File: config.mk
export PLATFORM = asap7
export DESIGN_NAME = des_out_serializer
export DESIGN_NICKNAME = d
export VERILOG_FILES = /design/src/rtl/des_out_serializer.sv
export SDC_FILE = /design/constraint.sdc
export NUM_CORES = 1
export LEC_CHECK = 0
export ABC_AREA = 1
export BUFFER_PORTS_ARGS = -buffer_cell BUFx4_ASAP7_75t_R
export CORE_ASPECT_RATIO = 0.5
export CORE_MARGIN = 3
export CORE_UTILIZATION = 60
export CORNER = BC
export CTS_CLUSTER_SIZE = 10
export DETAILED_ROUTE_END_ITERATION = 8
export PLACE_DENSITY_LB_ADDON = 0.12
export SLEW_MARGIN = 10
export SYNTH_ARGS = -nofsm -noshare
export SYNTH_HDL_FRONTEND = slang
export SYNTH_SLANG_ARGS = --single-unit
File: constraint.sdc
# times in ps, capacitances in fF
create_clock -name clk -period 330 [get_ports clk]
set_clock_uncertainty 20 [all_clocks]
set_input_delay 33 -clock clk [delete_from_list [all_inputs] [get_ports clk]]
set_output_delay 33 -clock clk [all_outputs]
set_load 2 [all_outputs]
File: src/rtl/des_out_serializer.sv
`default_nettype none
// ============================================================================
// Module   : des_out_serializer
// Brief    : Buffers 64-bit DES results in a small FIFO and streams each word
//            out MSB-first as OUT_WIDTH-bit beats over valid/ready.
// Revision : 1.0
// ============================================================================
module des_out_serializer #(
    parameter int DATA_WIDTH = 64,
    parameter int OUT_WIDTH  = 8,
    parameter int DEPTH_LOG2 = 2
) (
    input  logic                  clk,
    input  logic                  rst_n,
    input  logic [DATA_WIDTH-1:0] i_data,
    input  logic                  i_valid,
    input  logic                  i_beat_ready,
    input  logic                  i_clr_overflow,
    output logic [OUT_WIDTH-1:0]  o_beat,
    output logic                  o_beat_valid,
    output logic                  o_last,
    output logic [DEPTH_LOG2:0]   o_fifo_count,
    output logic                  o_overflow,
    output logic                  o_busy
);

    localparam int c_N      = DATA_WIDTH / OUT_WIDTH;
    localparam int c_DEPTH  = 1 << DEPTH_LOG2;
    localparam int c_BEAT_W = (c_N > 1) ? $clog2(c_N) : 1;
    localparam logic [c_BEAT_W-1:0] c_LAST_BEAT = c_BEAT_W'(c_N - 1);
    localparam logic [DEPTH_LOG2:0] c_FULL      = (DEPTH_LOG2 + 1)'(c_DEPTH);

    typedef enum logic [0:0] {
        S_IDLE = 1'b0,
        S_SEND = 1'b1
    } state_t;

    state_t                  r_state;
    state_t                  w_state_nxt;
    logic [DATA_WIDTH-1:0]   r_mem [c_DEPTH];
    logic [DEPTH_LOG2-1:0]   r_wr_ptr;
    logic [DEPTH_LOG2-1:0]   r_rd_ptr;
    logic [DEPTH_LOG2:0]     r_count;
    logic [DATA_WIDTH-1:0]   r_shift;
    logic [c_BEAT_W-1:0]     r_beat;
    logic                    r_overflow;

    logic w_pop;
    logic w_push;
    logic w_drop;
    logic w_send;
    logic w_accept;
    logic w_last_beat;
    logic w_fifo_nonempty;

    assign w_fifo_nonempty = (r_count != '0);
    assign w_last_beat     = (r_beat == c_LAST_BEAT);
    assign w_accept        = w_send & i_beat_ready;
    // A pop in the same cycle frees a slot, so a full FIFO can still accept.
    assign w_push          = i_valid & ((r_count != c_FULL) | w_pop);
    assign w_drop          = i_valid & ~w_push;

    always_ff @(posedge clk or negedge rst_n) begin
        if (!rst_n) begin
            r_state <= S_IDLE;
        end else begin
            r_state <= w_state_nxt;
        end
    end

    always_comb begin
        w_state_nxt = r_state;
        w_pop       = 1'b0;
        w_send      = 1'b0;
        case (r_state)
            S_IDLE: begin
                if (w_fifo_nonempty) begin
                    w_pop       = 1'b1;
                    w_state_nxt = S_SEND;
                end
            end
            S_SEND: begin
                w_send = 1'b1;
                if (i_beat_ready && w_last_beat) begin
                    if (w_fifo_nonempty) begin
                        w_pop = 1'b1;
                    end else begin
                        w_state_nxt = S_IDLE;
                    end
                end
            end
            default: w_state_nxt = S_IDLE;
        endcase
    end

    always_ff @(posedge clk) begin
        if (w_push) begin
            r_mem[r_wr_ptr] <= i_data;
        end
    end

    always_ff @(posedge clk or negedge rst_n) begin
        if (!rst_n) begin
            r_wr_ptr   <= '0;
            r_rd_ptr   <= '0;
            r_count    <= '0;
            r_shift    <= '0;
            r_beat     <= '0;
            r_overflow <= 1'b0;
        end else begin
            if (w_push) begin
                r_wr_ptr <= r_wr_ptr + 1'b1;
            end
            if (w_pop) begin
                r_rd_ptr <= r_rd_ptr + 1'b1;
            end
            case ({w_push, w_pop})
                2'b10:   r_count <= r_count + 1'b1;
                2'b01:   r_count <= r_count - 1'b1;
                default: r_count <= r_count;
            endcase

            if (w_pop) begin
                r_shift <= r_mem[r_rd_ptr];
                r_beat  <= '0;
            end else if (w_accept && !w_last_beat) begin
                r_shift <= r_shift << OUT_WIDTH;
                r_beat  <= r_beat + 1'b1;
            end

            // Drop wins over clear so a loss in the clearing cycle is never hidden.
            if (w_drop) begin
                r_overflow <= 1'b1;
            end else if (i_clr_overflow) begin
                r_overflow <= 1'b0;
            end
        end
    end

    assign o_beat_valid = w_send;
    assign o_beat       = w_send ? r_shift[DATA_WIDTH-1 -: OUT_WIDTH] : '0;
    assign o_last       = w_send & w_last_beat;
    assign o_fifo_count = r_count;
    assign o_overflow   = r_overflow;
    assign o_busy       = w_send | w_fifo_nonempty;

endmodule
`default_nettype wire

==> flow_metrics.env, run 1 <==
export IMPL_status="completed"
export IMPL_cts_tree="done"
export IMPL_critical_path_buf_inv_count=2
export IMPL_rsz0062_at_grt="false"
export IMPL_crit_family="compound AO/OA/AOI/OAI gates"
export IMPL_cts_max_path_buffers=3
export IMPL_hold_depth=5
export IMPL_crit_path_end_kind="flop"
export IMPL_drv_slew=0
export IMPL_drt_antenna_violating_nets=0
export IMPL_reg2reg_depth=8
export IMPL_p_leak_nw=157
export IMPL_crit_path_max_fanout=68
export IMPL_worstReg2RegStart="r_beat[1]"
export IMPL_timing_hold_ws_ps=3.45
export IMPL_gp_congestion=0.553
export IMPL_max_freq_ghz=3.05
export IMPL_grt_max_degree=115
export IMPL_io_pins=84
export IMPL_cts_buffers=39
export IMPL_dp_hpwl_um=2630
export IMPL_cap_violations=0
export IMPL_cts_hold_buf=283
export IMPL_min_to="r_mem[1][33]"
export IMPL_powerDensity_nw_per_um2=33900
export IMPL_grt_pass1_vias=14925
export IMPL_synth_cell_types=28
export IMPL_final_area_um2=266
export IMPL_critPathMaxStageDelay_ps=59
export IMPL_clock_sinks=332
export IMPL_rows=49
export IMPL_seq_area_frac_synth_pct=46.8
export IMPL_track_usage_pct=8.35
export IMPL_syn_area_per_cell_um2=0.137
export IMPL_ir_worst_vdd_uv=13800
export IMPL_fin_setup_tns_ps=0
export IMPL_worst_path_max_delay_cell="DFFASRHQNx1"
export IMPL_cts_setup_buffers=0
export IMPL_io_buffers=83
export IMPL_min_period_ps=328
export IMPL_cts_clk_slew_worst_paths_ps=9
export IMPL_path_cells="NOR3x2, AOI21x1, AOI21x1, NAND2x2, BUFx6f, NAND2x1, OA21x2, BUFx2"
export IMPL_postRouteWirelength_um=4610
export IMPL_grt_pass1_wl_um=7380
export IMPL_coreArea_um2=359
export IMPL_place_area_um2=231
export IMPL_diodes=0
export IMPL_drive_gt1_share_pct=38.0
export IMPL_grt_overflow=0
export IMPL_syn_area_um2=221
export IMPL_dieArea_um2=649
export IMPL_cp_data_required_time_ps=367
export IMPL_r2r_end="r_mem[0][47]"
export IMPL_fillers=1712
export IMPL_regArea_um2=103
export IMPL_via_count=15638
export IMPL_drc_errors=0
export IMPL_multi_input_area_um2=104
export IMPL_arrival_ps=364
export IMPL_drtPass1Iterations=6
export IMPL_cts_htree_levels=2
export IMPL_nets=2084
export IMPL_ys_warn_count=1
export IMPL_start_util_pct=61.7
export IMPL_criticalPathCategory="flop to flop"
export IMPL_postSynthCellCount=1620
export IMPL_clock_latency_ps=70
export IMPL_holdCritPathClass="primary input to flop"
export IMPL_drtIter0Drc=283
export IMPL_die_y_um=19.6
export IMPL_slew_headroom_pct=49.3
export IMPL_syn_to_final_growth_pct=20.3
export IMPL_die_w_um=33.2
export IMPL_worstHoldStart="i_data[33]"
export IMPL_max_slew_worst_pin_slew_ps=162
export IMPL_setup_viol=0
export IMPL_root_buffer="BUFx8"
export IMPL_critPathLaunchType="flop"
export IMPL_cpMostUsedCell="AOI21x1"
export IMPL_final_period_utilization_pct=99.3
export IMPL_fin_util_pct=74.3
export IMPL_r2r_slack_ps=2
export IMPL_hold_viol=0
export IMPL_drt_vias_per_instance=7.23
export IMPL_wl_per_cell_um=2.13
export IMPL_ys_ff_latch=332
## placed cells by master (no fill, tap or decap), types with 18 or more instances in the layout
master	count
BUFx2	306
TIEHIx1	76
NAND3x1	44
BUFx6f	18
DFFHQNx1	256
BUFx4	83
NAND2x1	412
DFFASRHQNx1	76
AO21x1	253
BUFx16f	35
OA21x2	284
INVx1	85
## through the flow
stage	total power [mW]	cells	setup slack, ps
final	9.03	2163	2.36
after floorplan	6.61	1695	99.6
after global routing	9.30	2163	5.27
after detailed placement	6.99	1813	45.6
after CTS	9.01	2162	36.1
after global placement	6.93	1813	49.5
## metal layers
layer  vias to the layer above  global-route usage (%)  wire length (µm)
M7                           -                       0                 0
M6                           0                       0                 0
M5                           0                    1.92               157
M4                         133                    1.88               505
M3                         957                    16.9              2230
M2                        8485                    19.7              1720
M1                        6063                       -                 -
## cells by family after synthesis
family | count (synthesis) | synth area share (%)
DFF | 332 | 46.8
buffers and inverters | 210 | 6.39
and+or+nand+nor | 501 | 21.5
xor gates and xnor gates | 6 | 0.435
other | 1 | 0.0198
AOI/OAI and AO/OA | 570 | 24.9
## worst max path at each step
| stage | startpoint | end | slack [ps] | cells after the start |
|---|---|---|---|---|
| floorplan | r_beat[1] | r_mem[1][53] | 100 | 8 |
| global placement | r_beat[1] | r_mem[0][43] | 50 | 6 |
| detailed placement | r_beat[1] | r_mem[0][40] | 46 | 6 |
| CTS | r_beat[1] | r_mem[0][47] | 36 | 7 |
| global route | r_beat[1] | r_mem[1][17] | 5 | 8 |
| finish | r_beat[1] | r_mem[0][47] | 2 | 8 |
## state kept, by name, indices dropped and copies added (netlist names)
signal and count:
o_overflow 1, r_state 1, r_shift 64, r_mem 256
r_rd_ptr 2, o_fifo_count 3, r_wr_ptr 2, r_beat 3
## Yosys cell counts (all sizes together)
master | number | share of area, %
AND2 | 7 | 0.28
AND3 | 17 | 0.67
AO21 | 253 | 10
AO22 | 8 | 0.47
AO32 | 16 | 0.84
AOI21 | 4 | 0.21
AOI22 | 1 | 0.066
AOI221 | 1 | 0.092
BUF | 120 | 4.6
DFFASRHQN | 76 | 13
DFFHQN | 256 | 34
INV | 90 | 1.8
NAND2 | 416 | 16
NAND3 | 44 | 3.2
NOR2 | 15 | 0.65
NOR3 | 1 | 0.13
OA21 | 284 | 13
OA211 | 1 | 0.053
OAI21 | 2 | 0.11
OR4 | 1 | 0.046
TIEHI | 1 | 0.020
XOR2 | 6 | 0.43
## tightest hold or removal path: stages
cell,delay (ps)
BUFx2,11
BUFx2,12
BUFx4,17
BUFx2,15
OA21x2,16
## where the power goes
group          internal [mW]  total [mW]  switching [mW]  leakage (nW)
Combinational           2.12        3.98            1.86          98.0
Sequential              2.78        3.26           0.478          45.1
Clock                   1.13        1.80           0.665          13.6
Total                   6.03        9.03            3.01           157
## cell type report
cell class / instances / area share, %
Multi-Input combinational cell: 1077 / 39.0
Sequential cell: 332 / 38.8
Timing Repair Buffer: 399 / 12.6
Clock buffer: 63 / 5.17
Inverter: 90 / 1.51
Tap cell: 123 / 1.35
Tie cell: 76 / 1.25
Clock inverter: 3 / 0.318
Note: power is estimated with default switching activity, not from simulation.
==> run 2, diff against run 1 <==
--- a/config.mk
+++ b/config.mk
@@ -11,6 +11,7 @@
 export CORE_MARGIN = 3
 export CORE_UTILIZATION = 60
 export CORNER = BC
+export CTS_BUF_LIST = BUFx2_ASAP7_75t_R
 export CTS_CLUSTER_SIZE = 10
 export DETAILED_ROUTE_END_ITERATION = 8
 export PLACE_DENSITY_LB_ADDON = 0.12
==> run 2 against run 1 <==
Count of clock-buffer cells in the layout up 26; flip-flop and latch count unchanged; register-to-register slack better by 14 ps; wire length up 0.78%; maximum frequency up 4.3%; sequential power about the same; critical path depth unchanged; critical path type unchanged; largest cell class unchanged.
==> flow_metrics.env, run 2 (same netlist as run 1, synthesis figures left out) <==
export IMPL_diodes=0
export IMPL_max_slew_worst_pin_slew_ps=237
export IMPL_io_buffers=83
export IMPL_r2r_end="r_mem[3][52]"
export IMPL_gp_congestion=0.553
export IMPL_grt_pass1_vias=15347
export IMPL_timing_hold_ws_ps=2.18
export IMPL_top_regs="r_mem x256, r_shift x64"
export IMPL_setup_viol=0
export IMPL_via_count=16013
export IMPL_place_ws_ps=45.6
export IMPL_arrival_ps=359
export IMPL_critical_path_buf_inv_count=2
export IMPL_grt_overflow=0
export IMPL_fin_ws_ps=16.0
export IMPL_clkPwrFrac_pct=11.1
export IMPL_critPathLaunchType="flop"
export IMPL_cts_max_path_buffers=3
export IMPL_grt_pass1_wl_um=7440
export IMPL_cap_violations=0
export IMPL_coreArea_um2=359
export IMPL_cts_buffers=51
export IMPL_io_pins=84
export IMPL_mostFrequentLayoutCells="444 x BUFx2, 412 x NAND2x1, 284 x OA21x2"
export IMPL_grt_max_degree=115
export IMPL_p_switching_mw=2.90
export IMPL_cts_htree_levels=2
export IMPL_root_buffer="BUFx2"
export IMPL_powerDensity_nw_per_um2=30800
export IMPL_holdCritPathClass="primary input to async pin"
export IMPL_p_comb_share_pct=49.2
export IMPL_nets=2168
export IMPL_clock_latency_ps=77
export IMPL_drtIter0Drc=301
export IMPL_fillers=1746
export IMPL_die_w_um=33.2
export IMPL_drt_vias_per_instance=7.08
export IMPL_internal_power_mw=5.23
export IMPL_drt_antenna_violating_nets=0
export IMPL_crit_family="compound AO/OA/AOI/OAI gates"
export IMPL_cpMostUsedCell="AOI21x1"
export IMPL_status="completed"
export IMPL_place_area_um2=231
export IMPL_seqPwrFrac_pct=39.7
export IMPL_ir_worst_vdd_uv=10600
export IMPL_reg2reg_depth=8
export IMPL_syn_to_final_growth_pct=19.2
export IMPL_cp_data_required_time_ps=375
export IMPL_cts_tree="done"
export IMPL_dieArea_um2=649
export IMPL_critPathMaxStageDelay_ps=62
export IMPL_min_period_ps=314
export IMPL_final_area_um2=264
export IMPL_rsz0062_at_grt="false"
export IMPL_wl_per_cell_um=2.05
export IMPL_dp_hpwl_um=2630
export IMPL_criticalPathCategory="flop to flop"
export IMPL_cts_clk_slew_worst_paths_ps=21
export IMPL_final_period_utilization_pct=95.2
export IMPL_drc_errors=0
export IMPL_max_freq_ghz=3.18
export IMPL_largest_reg_flops=256
export IMPL_worstReg2RegStart="r_beat[0]"
export IMPL_p_sw_share_pct=35.6
export IMPL_crit_path_max_fanout=44
export IMPL_p_leak_nw=150
export IMPL_track_usage_pct=8.42
export IMPL_postRouteWirelength_um=4650
export IMPL_path_cells="NOR3x2, AOI21x1, AOI21x1, NAND2x2, BUFx6f, NAND2x1, OA21x2, BUFx2"
export IMPL_drtPass1Iterations=4
export IMPL_rows=49
export IMPL_start_util_pct=61.7
export IMPL_hold_viol=0
export IMPL_largest_register="r_mem"
export IMPL_r2r_slack_ps=16
export IMPL_fin_setup_tns_ps=0
export IMPL_crit_path_end_kind="flop"
export IMPL_final_common_cell="BUFx2"
export IMPL_worst_path_max_delay_cell="DFFASRHQNx1"
export IMPL_drv_slew=0
export IMPL_die_y_um=19.6
export IMPL_slew_headroom_pct=26.1
export IMPL_drive_gt1_share_pct=40.9
export IMPL_fin_util_pct=73.5
export IMPL_clock_sinks=332
export IMPL_cts_setup_buffers=0
==> run 2: worst max-delay path by stage <==
stage,startpoint,end,slack (ps),cells after the start
2_1_floorplan,r_beat[1],r_mem[1][53],100,8
3_3_place_gp,r_beat[1],r_mem[0][43],50,6
3_5_place_dp,r_beat[1],r_mem[0][40],46,6
4_1_cts,r_beat[1],r_mem[0][38],35,7
5_1_grt,r_beat[1],r_mem[0][57],17,8
6_report,r_beat[0],r_mem[3][52],16,8
==> run 2: area by class of cell <==
class                   count  area (µm²)  share of cell area, %
repair buffers            471        38.7                   14.7
clock inverters             4       0.248                 0.0940
flip-flops and latches    332         103                   39.2
clock buffers              89        6.49                   2.46
well taps                 123        3.59                   1.36
inverters                  90        4.02                   1.53
tie cells                  76        3.32                   1.26
multi-input cells        1077         104                   39.4
==> run 2: power groups by stage <==
stage	clock (mW)	sequential, mW	combinational (mW)
5_1_grt	0.961	3.27	4.16
3_5_place_dp	0	3.29	3.70
2_1_floorplan	0	3.24	3.37
6_report	0.904	3.23	4.00
3_3_place_gp	0	3.28	3.66
4_1_cts	0.899	3.23	3.96
==> run 2: metrics by stage <==
stage / total power [mW] / std cells
after floorplan: 6.61 / 1695
after global placement: 6.93 / 1813
after detailed placement: 6.99 / 1813
after CTS: 8.09 / 2243
after global routing: 8.39 / 2262
final: 8.13 / 2262
==> run 2: repair_timing <==
item                                    4_1_cts  5_1_grt
hold endpoints to repair                    340       44
hold buffers                                337       19
endpoints found under the setup margin        0        0
==> run 2: metal layers <==
metal,wire [µm],share of wire [%],GRT usage (%),vias to the layer above
M1,-,-,-,6246
M2,1730,37,19.6,8643
M3,2240,48,17.1,975
M4,483,10,1.90,147
M5,188,4.0,2.20,2
M6,0,0,0,0
M7,0,0,0,-
==> run 2: tightest hold or removal path: cells and delay by family <==
kind     cells  cell delay [ps]
buf+inv      6               84
==> run 3, diff against run 2 <==
--- a/config.mk
+++ b/config.mk
@@ -7,14 +7,13 @@
 export LEC_CHECK = 0
 export ABC_AREA = 1
 export BUFFER_PORTS_ARGS = -buffer_cell BUFx4_ASAP7_75t_R
-export CORE_ASPECT_RATIO = 0.5
 export CORE_MARGIN = 3
 export CORE_UTILIZATION = 60
 export CORNER = BC
 export CTS_BUF_LIST = BUFx2_ASAP7_75t_R
-export CTS_CLUSTER_SIZE = 10
+export CTS_CLUSTER_SIZE = 12
 export DETAILED_ROUTE_END_ITERATION = 8
-export PLACE_DENSITY_LB_ADDON = 0.12
+export PLACE_DENSITY = 0.76
 export SLEW_MARGIN = 10
 export SYNTH_ARGS = -nofsm -noshare
 export SYNTH_HDL_FRONTEND = slang
==> run 3 against run 2 <==
The run now ends with setup timing unresolved; critical path type unchanged; combinational power is 1% higher; sequential power hardly changed; non-clock buffer count rose by 44; via count is 0.79% higher; final cell count grew 3.0%; utilization increased by 0.63 points; cell area grew 1.9%; first-iteration DRC count up 2.0%; register-to-register slack worse by 19 ps.
==> flow_metrics.env, run 3 (same netlist as run 1, synthesis figures left out) <==
export IMPL_holdCritPathClass="primary input to flop"
export IMPL_grt_pass1_wl_um=7370
export IMPL_cp_data_required_time_ps=377
export IMPL_via_count=16140
export IMPL_coreArea_um2=362
export IMPL_setup_viol=2
export IMPL_syn_to_final_growth_pct=21.4
export IMPL_cpMostUsedCell="AOI21x1"
export IMPL_rows=70
export IMPL_largest_register="r_mem"
export IMPL_arrival_ps=380
export IMPL_cts_max_path_buffers=3
export IMPL_path_cells="NOR3x2, AOI21x1, AOI21x1, NAND2x2, BUFx24, NAND2x1, OA21x2, BUFx2"
export IMPL_hold_viol=0
export IMPL_clock_latency_ps=78
export IMPL_drt_antenna_violating_nets=0
export IMPL_status="complete, but fails checks"
export IMPL_worstHoldStart="i_data[62]"
export IMPL_cap_violations=0
export IMPL_drive_gt1_share_pct=42.2
export IMPL_fin_util_pct=74.2
export IMPL_die_w_um=25.2
export IMPL_criticalPathCategory="flop to flop"
export IMPL_ir_worst_vdd_uv=10700
export IMPL_worstReg2RegStart="r_beat[1]"
export IMPL_drv_slew=0
export IMPL_crit_family="compound AO/OA/AOI/OAI gates"
export IMPL_final_period_utilization_pct=101
export IMPL_postRouteWirelength_um=4620
export IMPL_drtIter0Drc=307
export IMPL_p_leak_nw=155
export IMPL_dieArea_um2=635
export IMPL_cts_htree_levels=2
export IMPL_violations="setup timing"
export IMPL_cts_tree="done"
export IMPL_grt_max_degree=115
export IMPL_nets=2217
export IMPL_gp_congestion=0.555
export IMPL_slew_headroom_pct=35.6
export IMPL_largest_reg_flops=256
export IMPL_start_util_pct=61.1
export IMPL_drt_vias_per_instance=6.93
export IMPL_io_pins=84
export IMPL_final_common_cell="BUFx2"
export IMPL_die_y_um=25.2
export IMPL_max_slew_worst_pin_slew_ps=206
export IMPL_crit_path_max_fanout=74
export IMPL_io_buffers=83
export IMPL_powerDensity_nw_per_um2=30400
export IMPL_startpoint="r_beat[1]"
export IMPL_dr_wl_m3_um=2250
export IMPL_critPathLaunchType="flop"
export IMPL_drc_errors=0
export IMPL_worst_path_max_delay_cell="DFFASRHQNx1"
export IMPL_grt_pass1_vias=14870
export IMPL_wl_per_cell_um=1.98
export IMPL_m4RoutedLength_um=458
export IMPL_grt_overflow=0
export IMPL_critical_path_buf_inv_count=2
export IMPL_cts_clk_slew_worst_paths_ps=19
export IMPL_mostFrequentLayoutCells="486 x BUFx2, 412 x NAND2x1, 284 x OA21x2"
export IMPL_clock_sinks=332
export IMPL_track_usage_pct=8.54
export IMPL_fin_ws_ps=-2.69
export IMPL_rsz0062_at_grt="false"
export IMPL_dp_hpwl_um=2700
export IMPL_drt_m2_wl_um=1760
export IMPL_crit_path_end_kind="flop"
export IMPL_root_buffer="BUFx2"
export IMPL_fin_setup_tns_ps=-4.22
export IMPL_cts_buffers=56
export IMPL_critPathMaxStageDelay_ps=62
export IMPL_drtPass1Iterations=4
export IMPL_diodes=0
export IMPL_min_period_ps=333
export IMPL_top_regs="r_mem x256, r_shift x64"
export IMPL_max_freq_ghz=3.01
[run 3: changes by cell type in the layout (fill, tap and decap cells not counted)]
| cell | change |
|---|---|
| BUFx6f | -4 |
| INVx2 | +5 |
| BUFx24 | +3 |
| BUFx2 | +42 |
| INVx1 | +1 |
| INVx3 | -1 |
| BUFx3 | +5 |
[run 3: tightest hold or removal path: stages]
cell	delay, ps
BUFx2	11
BUFx2	12
BUFx2	12
BUFx4	17
BUFx2	16
OA21x2	17
[run 3: repair_timing]
| item | in CTS | in global routing |
|---|---|---|
| hold buffers | 351 | 45 |
| hold endpoints to repair | 340 | 123 |
| setup buffers | 0 | 0 |
[run 3: power breakdown]
| group | switching [mW] | leakage (nW) | internal, mW |
|---|---|---|---|
| Sequential | 0.473 | 45.1 | 2.75 |
| Combinational | 1.87 | 106 | 2.17 |
| Clock | 0.547 | 4.23 | 0.364 |
| Total | 2.89 | 155 | 5.29 |
[run 3: worst paths after layout]
path / end / slack (ps) / depth (start not counted)
worst min-delay path: r_mem[2][62] / 9 / 6
min in group asynchronous: r_shift[43] / 12 / 7
worst max register to register: r_mem[1][28] / -3 / 8
max in group asynchronous: r_shift[13] / 229 / 7
worst max-delay path: r_mem[1][28] / -3 / 8
worst min register to register: r_mem[3][30] / 25 / 2
[run 3: per-layer routing]
| layer | up-vias | global-route usage (%) | part of all wire, % |
|---|---|---|---|
| M6 | 0 | 0 | 0 |
| M2 | 8800 | 19.8 | 38 |
| M1 | 6346 | - | - |
| M4 | 134 | 2.16 | 9.9 |
| M7 | - | 0 | 0 |
| M3 | 860 | 17.2 | 49 |
| M5 | 0 | 2.24 | 3.4 |
[run 3: through the flow]
stage	total power [mW]	setup WS (ps)	cells	hold WS [ps]	area (µm²)
2_1_floorplan	6.61	99.6	1695	-3.90	225
3_3_place_gp	6.99	58.4	1834	24.2	233
3_5_place_dp	7.01	56.0	1834	24.0	233
4_1_cts	8.15	44.1	2285	0.238	265
5_1_grt	8.45	5.15	2330	0.131	269
6_report	8.18	-2.69	2330	8.55	269
[run 3: layout make-up]
cell class                 count  area (µm²)
inverter                      90        4.02
tie                           76        3.32
timing repair buffer         515        42.8
clock inverter                 9       0.510
multi-input combinational   1077         104
sequential                   332         103
tap                          140        4.08
fill                        1852        93.6
clock buffer                  91        6.63
